The PDK used here is ASAP7 with modified .lib files: the timing, capacitance and power values were changed, while the .lef, .gds and wire RC files are unchanged. All results below are for the modified .lib, and differ from what the original PDK gives.

<file path="config.mk">
export PLATFORM = asap7
export DESIGN_NAME = alu
export DESIGN_NICKNAME = d
export VERILOG_FILES = /design/src/rtl/defines.sv /design/src/rtl/alu_mul.sv /design/src/rtl/alu.sv
export SDC_FILE = /design/constraint.sdc
export NUM_CORES = 1
export LEC_CHECK = 0
export BUFFER_PORTS_ARGS = -buffer_cell BUFx2_ASAP7_75t_R
export CAP_MARGIN = 20
export CELL_PAD_IN_SITES_DETAIL_PLACEMENT = 1
export CELL_PAD_IN_SITES_GLOBAL_PLACEMENT = 1
export CORE_ASPECT_RATIO = 0.75
export CORE_MARGIN = 2
export CORE_UTILIZATION = 40
export CORNER = TC
export DETAILED_ROUTE_END_ITERATION = 12
export HOLD_SLACK_MARGIN = 5.0
export PLACE_DENSITY = 0.83
export SYNTH_ARGS = -nofsm -noshare
export SYNTH_HDL_FRONTEND = slang
export SYNTH_HIERARCHICAL = 1
export SYNTH_MINIMUM_KEEP_SIZE = 0
export SYNTH_SLANG_ARGS = --single-unit
export TC_NLDM_LIB_FILES = /design/modified/asap7sc7p5t_AO_RVT_TT_nldm_211120.lib /design/modified/asap7sc7p5t_INVBUF_RVT_TT_nldm_220122.lib /design/modified/asap7sc7p5t_OA_RVT_TT_nldm_211120.lib /design/modified/asap7sc7p5t_SIMPLE_RVT_TT_nldm_211120.lib /design/modified/asap7sc7p5t_SEQ_RVT_TT_nldm_220123.lib
</file>
<file path="constraint.sdc">
# times in ps, capacitances in fF
create_clock -name clk_i -period 1780 [get_ports clk_i]
set_input_delay 445 -clock clk_i [delete_from_list [all_inputs] [get_ports clk_i]]
set_output_delay 445 -clock clk_i [all_outputs]
set_load 2 [all_outputs]
</file>
<file path="src/rtl/defines.sv">
// Shared ALU definitions: the datapath width and the operation-select encoding.
package defines;

    localparam int DATA_WIDTH = 32;

    // Encoding 15 is reserved. Encodings 11-14 are also treated as reserved when ALU_MUL_EN is not defined.
    typedef enum logic [3:0] {
        ALU_ADD    = 4'd0,
        ALU_SUB    = 4'd1,
        ALU_SLL    = 4'd2,
        ALU_SLT    = 4'd3,
        ALU_SLTU   = 4'd4,
        ALU_XOR    = 4'd5,
        ALU_SRL    = 4'd6,
        ALU_SRA    = 4'd7,
        ALU_OR     = 4'd8,
        ALU_AND    = 4'd9,
        ALU_PASS_B = 4'd10,
        ALU_MUL    = 4'd11,
        ALU_MULH   = 4'd12,
        ALU_MULHSU = 4'd13,
        ALU_MULHU  = 4'd14
    } alu_sel_e;

endpackage

</file>
<file path="src/rtl/alu_mul.sv">
// Combinational signed multiplier for (WIDTH+1)-bit operands.
// The caller's choice of the extra top bit selects signed or unsigned treatment of each operand.
module alu_mul #(
    parameter int WIDTH = 32
) (
    input  logic [WIDTH:0]     a_i,
    input  logic [WIDTH:0]     b_i,
    output logic [2*WIDTH-1:0] product_o
);

    // The full (2*WIDTH+2)-bit product is never needed.
    // Sign-extending each operand to 2*WIDTH bits gives the exact low 2*WIDTH bits of the product.
    assign product_o = (2*WIDTH)'($signed(a_i)) * (2*WIDTH)'($signed(b_i));

endmodule

</file>
<file path="src/rtl/alu.sv">
// ALU with a combinational compute stage and a registered result and zero flag; latency is one cycle.
// Define ALU_MUL_EN to add the MUL, MULH, MULHSU and MULHU operations.
module alu
    import defines::*;
#(
    parameter int DATA_WIDTH = defines::DATA_WIDTH
) (
    input  logic                  clk_i,
    input  logic                  rst_i,
    input  alu_sel_e              ALUSel_i,
    input  logic [DATA_WIDTH-1:0] alu_operand1_i,
    input  logic [DATA_WIDTH-1:0] alu_operand2_i,
    output logic [DATA_WIDTH-1:0] alu_result_o,
    output logic                  alu_zeroFlag_o
);

    // There is no valid/ready handshake. A new operation is sampled on every rising edge.
    // Its result is visible after that same edge.
    logic [DATA_WIDTH-1:0] op_a;
    logic [DATA_WIDTH-1:0] op_b;
    logic [4:0]            shamt;
    logic [DATA_WIDTH-1:0] result_d;

    assign op_a  = alu_operand1_i;
    assign op_b  = alu_operand2_i;
    assign shamt = op_b[4:0];

`ifdef ALU_MUL_EN
    logic                    mul_a_sign;
    logic                    mul_b_sign;
    logic [2*DATA_WIDTH-1:0] product;

    // A single signed multiplier serves all four operations.
    // Zero-extending an operand gives the unsigned variants.
    always_comb begin
        mul_a_sign = (ALUSel_i != ALU_MULHU) && op_a[DATA_WIDTH-1];
        mul_b_sign = ((ALUSel_i == ALU_MULH) || (ALUSel_i == ALU_MUL)) && op_b[DATA_WIDTH-1];
    end

    alu_mul #(
        .WIDTH(DATA_WIDTH)
    ) u_alu_mul (
        .a_i      ({mul_a_sign, op_a}),
        .b_i      ({mul_b_sign, op_b}),
        .product_o(product)
    );
`endif

    always_comb begin
        result_d = '0;
        case (ALUSel_i)
            ALU_ADD:    result_d = op_a + op_b;
            ALU_SUB:    result_d = op_a - op_b;
            ALU_SLL:    result_d = op_a << shamt;
            ALU_SLT:    result_d = DATA_WIDTH'($signed(op_a) < $signed(op_b));
            ALU_SLTU:   result_d = DATA_WIDTH'(op_a < op_b);
            ALU_XOR:    result_d = op_a ^ op_b;
            ALU_SRL:    result_d = op_a >> shamt;
            ALU_SRA:    result_d = $unsigned($signed(op_a) >>> shamt);
            ALU_OR:     result_d = op_a | op_b;
            ALU_AND:    result_d = op_a & op_b;
            ALU_PASS_B: result_d = op_b;
`ifdef ALU_MUL_EN
            ALU_MUL:    result_d = product[DATA_WIDTH-1:0];
            ALU_MULH,
            ALU_MULHSU,
            ALU_MULHU:  result_d = product[2*DATA_WIDTH-1:DATA_WIDTH];
`endif
            default:    result_d = '0;
        endcase
    end

    // The zero flag is registered next to the result so both always describe the same operation.
    always_ff @(posedge clk_i) begin
        if (rst_i) begin
            alu_result_o   <= '0;
            alu_zeroFlag_o <= 1'b1;
        end else begin
            alu_result_o   <= result_d;
            alu_zeroFlag_o <= (result_d == '0);
        end
    end

endmodule

</file>
<file path="asap7_excerpts/config.mk">
# Excerpt of asap7/config.mk
# The design's config.mk overrides what is set with ?=.
export DONT_USE_CELLS          = *x1p*_ASAP7* *xp*_ASAP7*
export DONT_USE_CELLS          += SDF* ICG*
export PLACE_DENSITY ?= 0.60
export MIN_ROUTING_LAYER       ?= M2
export MIN_CLK_ROUTING_LAYER   ?= M4
export MAX_ROUTING_LAYER       ?= M7
</file>
<file path="asap7_excerpts/tech.lef">
# Excerpt of asap7/lef/asap7_tech_1x_201209.lef
LAYER M1
  TYPE ROUTING ;
  DIRECTION VERTICAL ;
  PITCH 0.036 ;
  WIDTH 0.018 ;
END M1
LAYER M2
  TYPE ROUTING ;
  DIRECTION HORIZONTAL ;
  WIDTH 0.018 ;
  PITCH 0.045 0.036 ;
END M2
LAYER M3
  TYPE ROUTING ;
  DIRECTION VERTICAL ;
  PITCH 0.036 ;
  WIDTH 0.018 ;
END M3
LAYER M4
  TYPE ROUTING ;
  DIRECTION HORIZONTAL ;
  PITCH 0.048 ;
  WIDTH 0.024 ;
END M4
LAYER M5
  TYPE ROUTING ;
  DIRECTION VERTICAL ;
  PITCH 0.048 ;
  WIDTH 0.024 ;
END M5
LAYER M6
  TYPE ROUTING ;
  DIRECTION HORIZONTAL ;
  PITCH 0.064 ;
  WIDTH 0.032 ;
END M6
LAYER M7
  TYPE ROUTING ;
  DIRECTION VERTICAL ;
  PITCH 0.064 ;
  WIDTH 0.032 ;
  TYPE ROUTING ;
  DIRECTION VERTICAL ;
END M7
# Excerpt of asap7/lef/asap7sc7p5t_28_R_1x_220121a.lef
SITE asap7sc7p5t
  CLASS CORE ;
  SIZE 0.054 BY 0.270 ;
END asap7sc7p5t
</file>
<file path="asap7_excerpts/setRC.tcl">
# Excerpt of asap7/setRC.tcl
# Resistance in kohm and capacitance in fF, per um of wire. Final timing uses extracted values instead.
set_layer_rc -layer M2 -resistance 4.62311E-02 -capacitance 1.84542E-01
set_layer_rc -layer M3 -resistance 3.63251E-02 -capacitance 1.53955E-01
set_layer_rc -layer M4 -resistance 2.03083E-02 -capacitance 1.89434E-01
set_layer_rc -layer M5 -resistance 1.93005E-02 -capacitance 1.71593E-01
set_layer_rc -layer M6 -resistance 1.18619E-02 -capacitance 1.76146E-01
set_layer_rc -layer M7 -resistance 1.25311E-02 -capacitance 1.47030E-01
set_wire_rc -signal -resistance 3.23151E-02 -capacitance 1.73323E-01
set_wire_rc -clock -resistance 5.13971E-02 -capacitance 1.44549E-01
</file>
<file path="asap7_excerpts/modified/cells.lib">
/* modified .lib: these are not the original PDK's values */
/* Excerpt of the modified library that the flow read. Cells: for some kinds of gate, the type with
   the most total area after synthesis. It also covers part of the worst setup path after synthesis.
   Delay tables are given for some arcs of that path, cut to the rows and columns near its slews and
   loads. Where several tables fit an arc's edges, the slowest sets its delay; tables that set no
   delay on this path are left out. Further tables are examples, with their first few index points
   only. All files have the units and conditions of the first. Everything else is left out. */
/* /design/modified/asap7sc7p5t_AO_RVT_TT_nldm_211120.lib (modified) */
library (asap7sc7p5t_AO_RVT_TT_nldm_211120) {
  delay_model : table_lookup;
  capacitive_load_unit (1,ff);
  leakage_power_unit : "1pW";
  time_unit : "1ps";
  voltage_unit : "1V";
  nom_voltage : 0.7;
  lu_table_template (delay_template_7x7_x1) {
    variable_1 : input_net_transition;
    variable_2 : total_output_net_capacitance;
  }
  power_lut_template (power_template_7x7_x1) {
    variable_1 : input_transition_time;
    variable_2 : total_output_net_capacitance;
  }
  cell (AO21x1_ASAP7_75t_R) {
    area : 0.08748;
    leakage_power () {
      value : 166.226;
    }
    pin (Y) {
      direction : output;
      function : "(A1 * A2) + (B)";
      max_capacitance : 46.08;
      internal_power () {
        related_pin : "B";
        when : "(!A1 * !A2)";
        rise_power (power_template_7x7_x1) {
          index_1 ("5, 10, 20");
          index_2 ("0.72, 1.44, 2.88");
          values ( \
            "0.0727718, 0.0756907, 0.0780804", \
            "0.0697766, 0.0725306, 0.0750082", \
            "0.0668419, 0.069163, 0.0722894" \
          );
        }
      }
    }
    pin (A1) {
      direction : input;
      capacitance : 0.472621;
      rise_capacitance : 0.472621;
      fall_capacitance : 0.465357;
    }
    pin (A2) {
      direction : input;
      capacitance : 0.484517;
      rise_capacitance : 0.484517;
      fall_capacitance : 0.484168;
    }
    pin (B) {
      direction : input;
      capacitance : 0.485126;
      rise_capacitance : 0.479833;
      fall_capacitance : 0.485126;
    }
  }
  cell (AO31x2_ASAP7_75t_R) {
    area : 0.23328;
    pin (Y) {
      direction : output;
      function : "(A1 * A2 * A3) + (B)";
      max_capacitance : 92.16;
      timing () {
        related_pin : "A1";
        timing_sense : positive_unate;
        timing_type : combinational;
        cell_rise (delay_template_7x7_x1) {
          index_1 ("20, 40");
          index_2 ("1.44, 2.88");
          values ( \
            "46.6004, 53.4442", \
            "55.7494, 62.6815" \
          );
        }
      }
    }
    pin (A1) {
      direction : input;
      capacitance : 0.941426;
      rise_capacitance : 0.931158;
      fall_capacitance : 0.941426;
    }
    pin (A2) {
      direction : input;
      capacitance : 0.876299;
      rise_capacitance : 0.876299;
      fall_capacitance : 0.874642;
    }
    pin (A3) {
      direction : input;
      capacitance : 0.867553;
      rise_capacitance : 0.867553;
      fall_capacitance : 0.865139;
    }
    pin (B) {
      direction : input;
      capacitance : 0.775009;
      rise_capacitance : 0.775009;
      fall_capacitance : 0.773964;
    }
  }
}
/* /design/modified/asap7sc7p5t_INVBUF_RVT_TT_nldm_220122.lib (modified) */
library (asap7sc7p5t_INVBUF_RVT_TT_nldm_211120) {
  lu_table_template (delay_template_7x7_x1) {
    variable_1 : input_net_transition;
    variable_2 : total_output_net_capacitance;
  }
  cell (BUFx2_ASAP7_75t_R) {
    area : 0.0729;
    leakage_power () {
      value : 195.089;
    }
    pin (Y) {
      direction : output;
      function : "A";
      max_capacitance : 92.16;
    }
    pin (A) {
      direction : input;
      capacitance : 0.486194;
      rise_capacitance : 0.486194;
      fall_capacitance : 0.486149;
    }
  }
  cell (BUFx3_ASAP7_75t_R) {
    area : 0.08748;
    pin (Y) {
      direction : output;
      function : "A";
      max_capacitance : 92.16;
      timing () {
        related_pin : "A";
        timing_sense : positive_unate;
        timing_type : combinational;
        cell_rise (delay_template_7x7_x1) {
          index_1 ("5, 10");
          index_2 ("5.76, 11.52, 23.04");
          values ( \
            "29.4322, 39.9859, 60.585", \
            "31.7872, 42.3528, 62.9373" \
          );
        }
      }
    }
    pin (A) {
      direction : input;
      capacitance : 0.572927;
      rise_capacitance : 0.572927;
      fall_capacitance : 0.572905;
    }
  }
  cell (INVx1_ASAP7_75t_R) {
    area : 0.04374;
    leakage_power () {
      value : 89.5279;
    }
    pin (Y) {
      direction : output;
      function : "!A";
      max_capacitance : 46.08;
    }
    pin (A) {
      direction : input;
      capacitance : 0.551736;
      rise_capacitance : 0.551736;
      fall_capacitance : 0.551486;
    }
  }
  cell (INVx2_ASAP7_75t_R) {
    area : 0.05832;
    pin (Y) {
      direction : output;
      function : "!A";
      max_capacitance : 92.16;
      timing () {
        related_pin : "A";
        timing_sense : negative_unate;
        timing_type : combinational;
        cell_fall (delay_template_7x7_x1) {
          index_1 ("20, 40");
          index_2 ("2.88, 5.76");
          values ( \
            "24.138, 33.6785", \
            "32.1309, 45.0706" \
          );
        }
      }
    }
    pin (A) {
      direction : input;
      capacitance : 1.0616;
      rise_capacitance : 1.0616;
      fall_capacitance : 1.06053;
    }
  }
}
/* /design/modified/asap7sc7p5t_OA_RVT_TT_nldm_211120.lib (modified) */
library (asap7sc7p5t_OA_RVT_TT_nldm_211120) {
  lu_table_template (delay_template_7x7_x1) {
    variable_1 : input_net_transition;
    variable_2 : total_output_net_capacitance;
  }
  power_lut_template (power_template_7x7_x1) {
    variable_1 : input_transition_time;
    variable_2 : total_output_net_capacitance;
  }
  cell (OA21x2_ASAP7_75t_R) {
    area : 0.10206;
    leakage_power () {
      value : 410.769;
    }
    pin (Y) {
      direction : output;
      function : "(A1 * B) + (A2 * B)";
      max_capacitance : 92.16;
      timing () {
        related_pin : "B";
        timing_sense : positive_unate;
        timing_type : combinational;
        when : "(A1 * !A2)";
        cell_rise (delay_template_7x7_x1) {
          index_1 ("20, 40");
          index_2 ("1.44, 2.88");
          values ( \
            "47.9416, 54.9147", \
            "55.6609, 62.7188" \
          );
        }
      }
      internal_power () {
        related_pin : "B";
        when : "(!A1 * A2)";
        rise_power (power_template_7x7_x1) {
          index_1 ("5, 10");
          index_2 ("1.44, 2.88");
          values ( \
            "0.111561, 0.116952", \
            "0.109182, 0.114411" \
          );
        }
      }
    }
    pin (A1) {
      direction : input;
      capacitance : 0.493669;
      rise_capacitance : 0.486959;
      fall_capacitance : 0.493669;
    }
    pin (A2) {
      direction : input;
      capacitance : 0.520553;
      rise_capacitance : 0.519692;
      fall_capacitance : 0.520553;
    }
    pin (B) {
      direction : input;
      capacitance : 0.509662;
      rise_capacitance : 0.509662;
      fall_capacitance : 0.502949;
    }
  }
}
/* /design/modified/asap7sc7p5t_SIMPLE_RVT_TT_nldm_211120.lib (modified) */
library (asap7sc7p5t_SIMPLE_RVT_TT_nldm_211120) {
  lu_table_template (delay_template_7x7_x1) {
    variable_1 : input_net_transition;
    variable_2 : total_output_net_capacitance;
  }
  power_lut_template (power_template_7x7_x1) {
    variable_1 : input_transition_time;
    variable_2 : total_output_net_capacitance;
  }
  cell (AND2x2_ASAP7_75t_R) {
    area : 0.08748;
    leakage_power () {
      value : 173.752;
    }
    pin (Y) {
      direction : output;
      function : "(A * B)";
      max_capacitance : 92.16;
      internal_power () {
        related_pin : "B";
        rise_power (power_template_7x7_x1) {
          index_1 ("5, 10, 20");
          index_2 ("1.44, 2.88, 5.76");
          values ( \
            "0.115564, 0.120796, 0.126153", \
            "0.113332, 0.118506, 0.123986", \
            "0.109311, 0.112314, 0.117093" \
          );
        }
      }
    }
    pin (A) {
      direction : input;
      capacitance : 0.497826;
      rise_capacitance : 0.497826;
      fall_capacitance : 0.484206;
    }
    pin (B) {
      direction : input;
      capacitance : 0.542112;
      rise_capacitance : 0.541806;
      fall_capacitance : 0.542112;
    }
  }
  cell (AND4x1_ASAP7_75t_R) {
    area : 0.10206;
    pin (Y) {
      direction : output;
      function : "(A * B * C * D)";
      max_capacitance : 46.08;
      timing () {
        related_pin : "C";
        timing_sense : positive_unate;
        timing_type : combinational;
        cell_fall (delay_template_7x7_x1) {
          index_1 ("20, 40");
          index_2 ("0.72, 1.44");
          values ( \
            "38.2676, 43.2496", \
            "48.5703, 53.7203" \
          );
        }
      }
    }
    pin (A) {
      direction : input;
      capacitance : 0.612459;
      rise_capacitance : 0.611267;
      fall_capacitance : 0.612459;
    }
    pin (B) {
      direction : input;
      capacitance : 0.569097;
      rise_capacitance : 0.569097;
      fall_capacitance : 0.557404;
    }
    pin (C) {
      direction : input;
      capacitance : 0.565783;
      rise_capacitance : 0.565783;
      fall_capacitance : 0.552173;
    }
    pin (D) {
      direction : input;
      capacitance : 0.584812;
      rise_capacitance : 0.584812;
      fall_capacitance : 0.571446;
    }
  }
  cell (MAJx2_ASAP7_75t_R) {
    area : 0.13122;
    leakage_power () {
      value : 361.819;
    }
    pin (Y) {
      direction : output;
      function : "(A * B) + (A * C) + (B * C)";
      max_capacitance : 92.16;
      timing () {
        related_pin : "C";
        timing_sense : positive_unate;
        timing_type : combinational;
        when : "(!A * B)";
        cell_fall (delay_template_7x7_x1) {
          index_1 ("20, 40");
          index_2 ("1.44, 2.88, 5.76");
          values ( \
            "32.2382, 35.866, 41.8362", \
            "37.5582, 41.1744, 47.1631" \
          );
        }
      }
    }
    pin (A) {
      direction : input;
      capacitance : 0.705189;
      rise_capacitance : 0.70476;
      fall_capacitance : 0.705189;
    }
    pin (B) {
      direction : input;
      capacitance : 1.3307;
      rise_capacitance : 1.32015;
      fall_capacitance : 1.3307;
    }
    pin (C) {
      direction : input;
      capacitance : 1.13163;
      rise_capacitance : 1.13163;
      fall_capacitance : 1.13065;
    }
  }
  cell (NAND2x1_ASAP7_75t_R) {
    area : 0.08748;
    leakage_power () {
      value : 218.053;
    }
    pin (Y) {
      direction : output;
      function : "(!A) + (!B)";
      max_capacitance : 46.08;
      timing () {
        related_pin : "A";
        timing_sense : negative_unate;
        timing_type : combinational;
        cell_rise (delay_template_7x7_x1) {
          index_1 ("20, 40");
          index_2 ("1.44, 2.88, 5.76");
          values ( \
            "32.6328, 42.7833, 62.7402", \
            "44.0573, 55.9326, 76.0756" \
          );
        }
      }
    }
    pin (A) {
      direction : input;
      capacitance : 0.841656;
      rise_capacitance : 0.841656;
      fall_capacitance : 0.810875;
    }
    pin (B) {
      direction : input;
      capacitance : 0.841781;
      rise_capacitance : 0.840517;
      fall_capacitance : 0.841781;
    }
  }
  cell (NOR2x1_ASAP7_75t_R) {
    area : 0.08748;
    leakage_power () {
      value : 100.937;
    }
    pin (Y) {
      direction : output;
      function : "(!A * !B)";
      max_capacitance : 46.08;
      timing () {
        related_pin : "A";
        timing_sense : negative_unate;
        timing_type : combinational;
        cell_rise (delay_template_7x7_x1) {
          index_1 ("5, 10");
          index_2 ("0.72, 1.44, 2.88");
          values ( \
            "12.5348, 16.324, 23.7889", \
            "14.5655, 18.3847, 25.8884" \
          );
        }
      }
    }
    pin (A) {
      direction : input;
      capacitance : 1.12152;
      rise_capacitance : 1.07939;
      fall_capacitance : 1.12152;
    }
    pin (B) {
      direction : input;
      capacitance : 1.13924;
      rise_capacitance : 1.13924;
      fall_capacitance : 1.13648;
    }
  }
  cell (OR3x1_ASAP7_75t_R) {
    area : 0.08748;
    leakage_power () {
      value : 146.204;
    }
    pin (Y) {
      direction : output;
      function : "(A) + (B) + (C)";
      max_capacitance : 46.08;
    }
    pin (A) {
      direction : input;
      capacitance : 0.668405;
      rise_capacitance : 0.668405;
      fall_capacitance : 0.666036;
    }
    pin (B) {
      direction : input;
      capacitance : 0.62496;
      rise_capacitance : 0.61217;
      fall_capacitance : 0.62496;
    }
    pin (C) {
      direction : input;
      capacitance : 0.625283;
      rise_capacitance : 0.611299;
      fall_capacitance : 0.625283;
    }
  }
  cell (OR4x1_ASAP7_75t_R) {
    area : 0.10206;
    pin (Y) {
      direction : output;
      function : "(A) + (B) + (C) + (D)";
      max_capacitance : 46.08;
      timing () {
        related_pin : "D";
        timing_sense : positive_unate;
        timing_type : combinational;
        cell_fall (delay_template_7x7_x1) {
          index_1 ("5, 10, 20, 40");
          index_2 ("0.72, 1.44, 2.88");
          values ( \
            "50.9769, 56.6353, 65.8077", \
            "52.3816, 58.0225, 67.1936", \
            "54.9731, 60.6431, 69.8132", \
            "59.7161, 65.3695, 74.4932" \
          );
        }
      }
    }
    pin (A) {
      direction : input;
      capacitance : 0.673678;
      rise_capacitance : 0.673678;
      fall_capacitance : 0.669523;
    }
    pin (B) {
      direction : input;
      capacitance : 0.623596;
      rise_capacitance : 0.611414;
      fall_capacitance : 0.623596;
    }
    pin (C) {
      direction : input;
      capacitance : 0.618988;
      rise_capacitance : 0.606843;
      fall_capacitance : 0.618988;
    }
    pin (D) {
      direction : input;
      capacitance : 0.640972;
      rise_capacitance : 0.626915;
      fall_capacitance : 0.640972;
    }
  }
  cell (XOR2x2_ASAP7_75t_R) {
    area : 0.16038;
    leakage_power () {
      value : 413.98;
    }
    pin (Y) {
      direction : output;
      function : "(A * !B) + (!A * B)";
      max_capacitance : 92.16;
      timing () {
        related_pin : "A";
        timing_sense : positive_unate;
        timing_type : combinational;
        when : "!B";
        cell_rise (delay_template_7x7_x1) {
          index_1 ("5, 10, 20");
          index_2 ("1.44, 2.88");
          values ( \
            "23.2933, 27.2437", \
            "24.5131, 28.4608", \
            "26.7749, 30.7042" \
          );
        }
      }
    }
    pin (A) {
      direction : input;
      capacitance : 0.79192;
      rise_capacitance : 0.721666;
      fall_capacitance : 0.79192;
    }
    pin (B) {
      direction : input;
      capacitance : 0.835947;
      rise_capacitance : 0.835947;
      fall_capacitance : 0.82933;
    }
  }
}
/* /design/modified/asap7sc7p5t_SEQ_RVT_TT_nldm_220123.lib (modified) */
library (asap7sc7p5t_SEQ_RVT_TT_nldm_220123) {
  lu_table_template (delay_template_7x7) {
    variable_1 : input_net_transition;
    variable_2 : total_output_net_capacitance;
  }
  cell (DFFHQNx1_ASAP7_75t_R) {
    area : 0.2916;
    leakage_power () {
      value : 280.279;
    }
    pin (QN) {
      direction : output;
      function : "IQN";
      max_capacitance : 46.08;
      timing () {
        related_pin : "CLK";
        timing_sense : non_unate;
        timing_type : rising_edge;
        cell_rise (delay_template_7x7) {
          index_1 ("5, 10, 20");
          index_2 ("0.72, 1.44, 2.88");
          values ( \
            "75.017, 82.8136, 95.5118", \
            "77.7781, 85.5835, 98.2845", \
            "82.9914, 90.799, 103.499" \
          );
        }
      }
    }
    pin (CLK) {
      direction : input;
      capacitance : 0.384536;
      rise_capacitance : 0.384318;
      fall_capacitance : 0.384536;
    }
    pin (D) {
      direction : input;
      capacitance : 0.452646;
      rise_capacitance : 0.452646;
      fall_capacitance : 0.450122;
    }
    ff (IQN,IQNN) {
      clocked_on : "CLK";
      next_state : "!D";
    }
  }
}
</file>
(results with the modified .lib)
* Cells and area after synthesis, for the excerpt's cell types
** Instances and area
- AO21x1 :: number 176, area of all instances 15.396 µm²
- OA21x2 :: number 143, area of all instances 14.595 µm²
- AND2x2 :: number 128, area of all instances 11.197 µm²
- NAND2x1 :: number 120, area of all instances 10.498 µm²
- BUFx2 :: number 134, area of all instances 9.769 µm²
- DFFHQNx1 :: number 33, area of all instances 9.623 µm²
- MAJx2 :: number 58, area of all instances 7.611 µm²
- OR3x1 :: number 84, area of all instances 7.348 µm²
- NOR2x1 :: number 70, area of all instances 6.124 µm²
- XOR2x2 :: number 34, area of all instances 5.453 µm²
- INVx1 :: number 124, area of all instances 5.424 µm²
- AND4x1 :: number 34, area of all instances 3.470 µm²
- OR4x1 :: number 13, area of all instances 1.327 µm²
- BUFx3 :: number 12, area of all instances 1.050 µm²
- AO31x2 :: number 3, area of all instances 0.700 µm²
- INVx2 :: number 4, area of all instances 0.233 µm²
- other types (33) :: number 539, area of all instances 67.564 µm²
- all cells :: number 1709, area of all instances 177.380 µm²

* Cell delays on the worst setup path before layout
No wires, ideal clock.
** Launch
- Path type :: input to register
- Arrival at the input port :: 445.0 ps
** Arcs
- BUFx3 :: pins A->Y, transitions rise->rise, input transition 0.0 ps, fanout 9, output load 6.50 fF, arc delay 28.4 ps, output arrival 473.4 ps
- INVx2 :: pins A->Y, transitions rise->fall, input transition 31.0 ps, fanout 9, output load 5.14 fF, arc delay 37.5 ps, output arrival 510.9 ps
- OA21x2 :: pins A2->Y, transitions fall->fall, input transition 43.6 ps, fanout 1, output load 0.50 fF, arc delay 62.3 ps, output arrival 573.2 ps
- AO222x2 :: pins C1->Y, transitions fall->fall, input transition 17.4 ps, fanout 4, output load 2.37 fF, arc delay 85.3 ps, output arrival 658.4 ps
- OA211x2 :: pins A2->Y, transitions fall->fall, input transition 35.9 ps, fanout 2, output load 1.19 fF, arc delay 76.8 ps, output arrival 735.3 ps
- OR4x1 :: pins C->Y, transitions fall->fall, input transition 28.0 ps, fanout 4, output load 2.46 fF, arc delay 68.6 ps, output arrival 803.8 ps
- AO21x1 :: pins A1->Y, transitions fall->fall, input transition 36.1 ps, fanout 2, output load 1.28 fF, arc delay 58.5 ps, output arrival 862.3 ps
- NAND2x1 :: pins A->Y, transitions fall->rise, input transition 26.3 ps, fanout 3, output load 1.89 fF, arc delay 39.6 ps, output arrival 901.9 ps
- AO21x1 :: pins A1->Y, transitions rise->rise, input transition 46.2 ps, fanout 3, output load 2.05 fF, arc delay 55.9 ps, output arrival 957.8 ps
- AO21x1 :: pins A2->Y, transitions rise->rise, input transition 42.6 ps, fanout 1, output load 1.11 fF, arc delay 51.3 ps, output arrival 1009.1 ps
- OAI21x1 :: pins B->Y, transitions rise->fall, input transition 28.2 ps, fanout 1, output load 1.13 fF, arc delay 29.6 ps, output arrival 1038.6 ps
- MAJx2 :: pins C->Y, transitions fall->fall, input transition 33.6 ps, fanout 1, output load 1.76 fF, arc delay 36.7 ps, output arrival 1075.3 ps
- FAx1 :: pins CI->CON, transitions fall->rise, input transition 15.0 ps, fanout 1, output load 0.55 fF, arc delay 20.6 ps, output arrival 1095.9 ps
- INVx1 :: pins A->Y, transitions rise->fall, input transition 36.9 ps, fanout 1, output load 0.55 fF, arc delay 21.9 ps, output arrival 1117.8 ps
- AND4x1 :: pins C->Y, transitions fall->fall, input transition 23.4 ps, fanout 1, output load 0.49 fF, arc delay 38.4 ps, output arrival 1156.2 ps
- AO21x1 :: pins B->Y, transitions fall->fall, input transition 14.8 ps, fanout 1, output load 0.64 fF, arc delay 42.9 ps, output arrival 1199.1 ps
- OR4x1 :: pins D->Y, transitions fall->fall, input transition 18.7 ps, fanout 1, output load 0.74 fF, arc delay 54.8 ps, output arrival 1253.8 ps
- AOI221x1 :: pins C->Y, transitions fall->rise, input transition 20.3 ps, fanout 1, output load 0.51 fF, arc delay 29.4 ps, output arrival 1283.2 ps
- OA21x2 :: pins B->Y, transitions rise->rise, input transition 35.8 ps, fanout 2, output load 1.71 fF, arc delay 55.4 ps, output arrival 1338.6 ps
- AND3x1 :: pins C->Y, transitions rise->rise, input transition 26.3 ps, fanout 1, output load 0.58 fF, arc delay 48.3 ps, output arrival 1386.8 ps
- AND4x1 :: pins D->Y, transitions rise->rise, input transition 22.3 ps, fanout 1, output load 0.93 fF, arc delay 61.8 ps, output arrival 1448.6 ps
- AO31x2 :: pins A1->Y, transitions rise->rise, input transition 31.6 ps, fanout 1, output load 0.45 fF, arc delay 47.2 ps, output arrival 1495.8 ps
** End of the path
- Arrival time :: 1495.8 ps
- Data required time :: 1745.7 ps
- Setup slack :: 249.9 ps

(results with the modified .lib)
==> results.md <==
STA:
- For the pin with the worst max-slew slack, the measured transition is 269.8 ps.
- Headroom to the max-slew limit came out at 0.1568.
- The minimum setup slack in the final design is 166.3 ps.
- The final hold violation count is 0.
- The number of failing setup endpoints in the final timing report is 0.
- Hold is met by 485.2 ps.
- For the finished layout, the period the worst path requires is 1614 ps.
- Setup repair after global routing left no endpoint under its margin.
- The sum of negative setup slack is 0 ps.
- Static timing analysis puts the maximum clock frequency at 619.7 MHz.
- The total count of max-transition violations in the final report is 0.
- Dividing the final minimum period by the clock period gives 0.9066.

Logic synthesis:
- The synthesized netlist occupies a cell area of 177.4 um^2.
- Counting every net in the synthesized netlist gives 1782.
- The average instance in the mapped netlist occupies 0.1038 um^2.
- The number of standard cells after synthesis is 1709.
- The synthesized design contains 33 register bits.
- The share of flip-flops with an asynchronous set or reset after synthesis is 0.
- Among all flip-flop cells after synthesis, the most frequent one is DFFHQNx1_ASAP7_75t_R.
- Yosys printed 32 warnings.
- The share of the Yosys chip area taken by registers is 0.05425.
- The unique cell type count in the Yosys netlist is 49.

Place:
- At the end of routability-driven placement, the weighted congestion stood at 0.6940.
- Including well taps, the total number of placed cells is 1817.
- Port buffering added 102 buffers.
- The sum of net half-perimeters after detailed placement is 5550 um.
- The pre-CTS setup slack is 116.0 ps.
- The placed instances occupy a cell area of 179.2 um^2.

Flow run:
- The max capacitance violation total is 0.

Final layout:
- The library cell used most frequently in the layout, excluding fill and tap cells, is AO21x1_ASAP7_75t_R.
- Compared with the post-synthesis result, the final layout area differs by 1.701%.
- The count of fill cells added during filler insertion is 3008.
- In the final design database the tool counted 1765 nets.
- The repair_antennas step left the layout with diodes totalling 0.
- The area of all placed cells without fillers is 180.4 um^2.
- The share of layout cells above drive strength 1 is 0.4418.
- The final cell count without fillers is 1825.
- The top cell types in the final layout, fill and taps aside, are 176 x AO21x1_ASAP7_75t_R, 143 x OA21x2_ASAP7_75t_R, 128 x AND2x2_ASAP7_75t_R, 123 x INVx1_ASAP7_75t_R, 120 x NAND2x1_ASAP7_75t_R.

Global routing:
- The wire length of the first global-routing pass is 9760 um.
- The maximum number of pins on one net before global-route repair is 87.
- The via count of the first global-routing pass came to 15.75k.
- The total routing usage reported by global routing is 0.1239.
- The final global-route overflow total is 0.

Power:
- The proportion of power drawn by the clock network is 0.110.
- The cell-internal power is 0.00006883 W.
- The proportion of power drawn by flip-flops and latches is 0.128.
- Of the total power, combinational logic draws 0.761.
- The total power per unit cell area is 821.6 nW/um^2.
- Of the total power, the share spent switching nets is 0.5340.
- The worst ir drop on vdd is 0.2987 mV.
- The total net switching power is 0.00007914 W.
- The leakage power is 248.7 nW.

Die:
- The die outline width is 28.32 um.
- The floorplan has 66 rows.
- The floorplan step defined a die boundary enclosing 629.6 um^2.
- The count of boundary I/O pins is 103.
- For this configuration, the core starts out at a cell density of 0.4105.
- The die is 22.24 um tall.
- The placeable core region is 432.1 um^2.

Clocking:
- The tree is rooted in a BUFx8_ASAP7_75t_R.
- TritonCTS built the clock tree.
- The CTS H-tree depth is 2.
- The number of buffers added to fix hold violations after cts is 0.
- Post-CTS timing repair inserted 0 buffers for setup.
- The clock-pin slew on the worst setup and hold paths is 18 ps.
- After clock tree synthesis, the repair step resized 0 gates.
- The worst-case clock buffer depth is 2.
- TritonCTS created 5 clock buffers.
- The number of clock sinks is 33.

Setup path:
- STA classifies the critical path startpoint as an input pin.
- In this run the worst path has a maximum fanout of 9.
- The most repeated library cell on the critical path is AO21x1_ASAP7_75t_R.
- On the critical path the largest part of the delay comes from compound AO/OA/AOI/OAI gates.
- The setup path with the least slack is of type input pin to flip-flop.
- The signal on the critical path passes through BUFx2 -> INVx2 -> OA21x2 -> AO222x2 -> OA211x2 -> OR4x1 -> AO21x1 -> NAND2x1 -> AO21x1 -> AO21x1 -> OAI21x1 -> MAJx2 -> FAx1 -> INVx1 -> AND4x1 -> AO21x1 -> OR4x1 -> AOI221x1 -> OA21x2 -> AND3x1 -> AND4x1 -> AO31x2.
- The arrival time reported for the critical path endpoint is 1656 ps.
- Data on the critical path is required at its endpoint by 1822 ps.
- The slowest stage of the critical path is the AO222x2_ASAP7_75t_R cell.
- The buffering stage count on the worst path with inverters included is 3.
- The worst setup path is captured at a flip-flop.
- The largest single stage delay on the critical path is 90 ps.

Drt:
- After detailed routing, the number of vias per cell comes to 10.01.
- For this run, the detailed router's first-pass iteration total came to 5.
- The initial detailed-routing violation count is 590.
- The number of nets with antenna violations after routing is 0.
- Dividing the detail-routed wire length by the instance count gives 3.773 um.
- In the routed design, unresolved DRC markers number 0.
- Summed over all layers, the routed wires come to 6886 um.
- The detailed router placed 18.27k vias in this run.

Run status:
- The run finished with clean final reports.

Worst hold path:
- The worst hold path belongs to the class input pin to flip-flop.
-- power groups by stage --
stage	logic (W)	registers (W)	clock network [W]
4_1_cts	0.000110	0.0000191	0.0000165
5_1_grt	0.000116	0.0000191	0.0000174
3_3_place_gp	0.000108	0.0000196	0
3_5_place_dp	0.000109	0.0000196	0
2_1_floorplan	0.0000890	0.0000195	0
6_report	0.000113	0.0000190	0.0000163
-- final timing paths --
kind / start / to / depth (start not counted) / slack [ps]
max: alu_operand1_i[2] / alu_zeroFlag_o / 22 / 166
min: rst_i / alu_result_o[27] / 3 / 485
-- sequential cells by signal, summed over array words and instances, names as in the netlist --
signal          cells
alu_zeroFlag_o      1
alu_result_o       32
-- layer usage --
layer / global-route usage / routed length [um] / vias to the layer above
M3: 0.2218 / 2930 / 2073
M2: 0.2834 / 2199 / 9739
M1: - / - / 6214
M5: 0.02038 / 204 / 27
M7: 0.0007948 / 4 / -
M6: 0.002343 / 34 / 2
M4: 0.07988 / 1513 / 218
-- tightest hold or removal path: stages --
cell                delay, ps
BUFx2_ASAP7_75t_R          18
BUFx3_ASAP7_75t_R          66
NOR2x1_ASAP7_75t_R         38
-- synthesized netlist by cell type (8+ instances only) --
cell type	n	area, um^2
AND2x2_ASAP7_75t_R	128	11.20
AND3x1_ASAP7_75t_R	71	6.211
AND4x1_ASAP7_75t_R	34	3.470
AO21x1_ASAP7_75t_R	176	15.40
AO221x1_ASAP7_75t_R	32	4.666
AO22x1_ASAP7_75t_R	36	4.724
AO32x1_ASAP7_75t_R	16	1.866
AOI211x1_ASAP7_75t_R	13	2.274
AOI21x1_ASAP7_75t_R	32	3.732
AOI221x1_ASAP7_75t_R	10	2.041
AOI22x1_ASAP7_75t_R	20	2.916
BUFx2_ASAP7_75t_R	134	9.769
BUFx3_ASAP7_75t_R	12	1.050
DFFHQNx1_ASAP7_75t_R	33	9.623
INVx1_ASAP7_75t_R	124	5.424
MAJx2_ASAP7_75t_R	58	7.611
NAND2x1_ASAP7_75t_R	120	10.50
NAND3x1_ASAP7_75t_R	9	1.443
NOR2x1_ASAP7_75t_R	70	6.124
OA211x2_ASAP7_75t_R	103	12.01
OA21x2_ASAP7_75t_R	143	14.59
OA22x2_ASAP7_75t_R	19	2.770
OA33x2_ASAP7_75t_R	10	1.458
OAI21x1_ASAP7_75t_R	31	3.616
OAI22x1_ASAP7_75t_R	8	1.166
OR2x2_ASAP7_75t_R	60	5.249
OR3x1_ASAP7_75t_R	84	7.348
OR4x1_ASAP7_75t_R	13	1.327
XNOR2x2_ASAP7_75t_R	20	3.208
XOR2x2_ASAP7_75t_R	34	5.453
-- cell type report --
type / instances / area [um^2] / share of cell area
multi-input cells: 1393 / 150.0 / 0.8316
repair buffers: 128 / 9.798 / 0.05431
flip-flops and latches: 33 / 9.623 / 0.05334
inverters: 131 / 5.919 / 0.03281
well taps: 132 / 3.849 / 0.02134
clock buffers: 7 / 1.123 / 0.006223
clock inverters: 1 / 0.07290 / 0.0004041
-- cell families after synthesis --
group	count (synthesis)	synth area share
and+or+nand+nor	605	0.3099
DFF	33	0.05425
adders and majority gates	61	0.04636
xor gates and xnor gates	54	0.04882
AOI/OAI and AO/OA	673	0.4407
buffers and inverters	283	0.1000
-- per-stage QoR --
| stage | util | total power, W |
|---|---|---|
| after floorplan | - | 0.0001085 |
| after global placement | 0.4148 | 0.0001274 |
| after detailed placement | 0.4148 | 0.0001291 |
| after CTS | 0.4175 | 0.0001454 |
| after global routing | 0.4175 | 0.0001522 |
| final | 0.4175 | 0.0001482 |
Note: power is estimated with default switching activity, not from simulation.
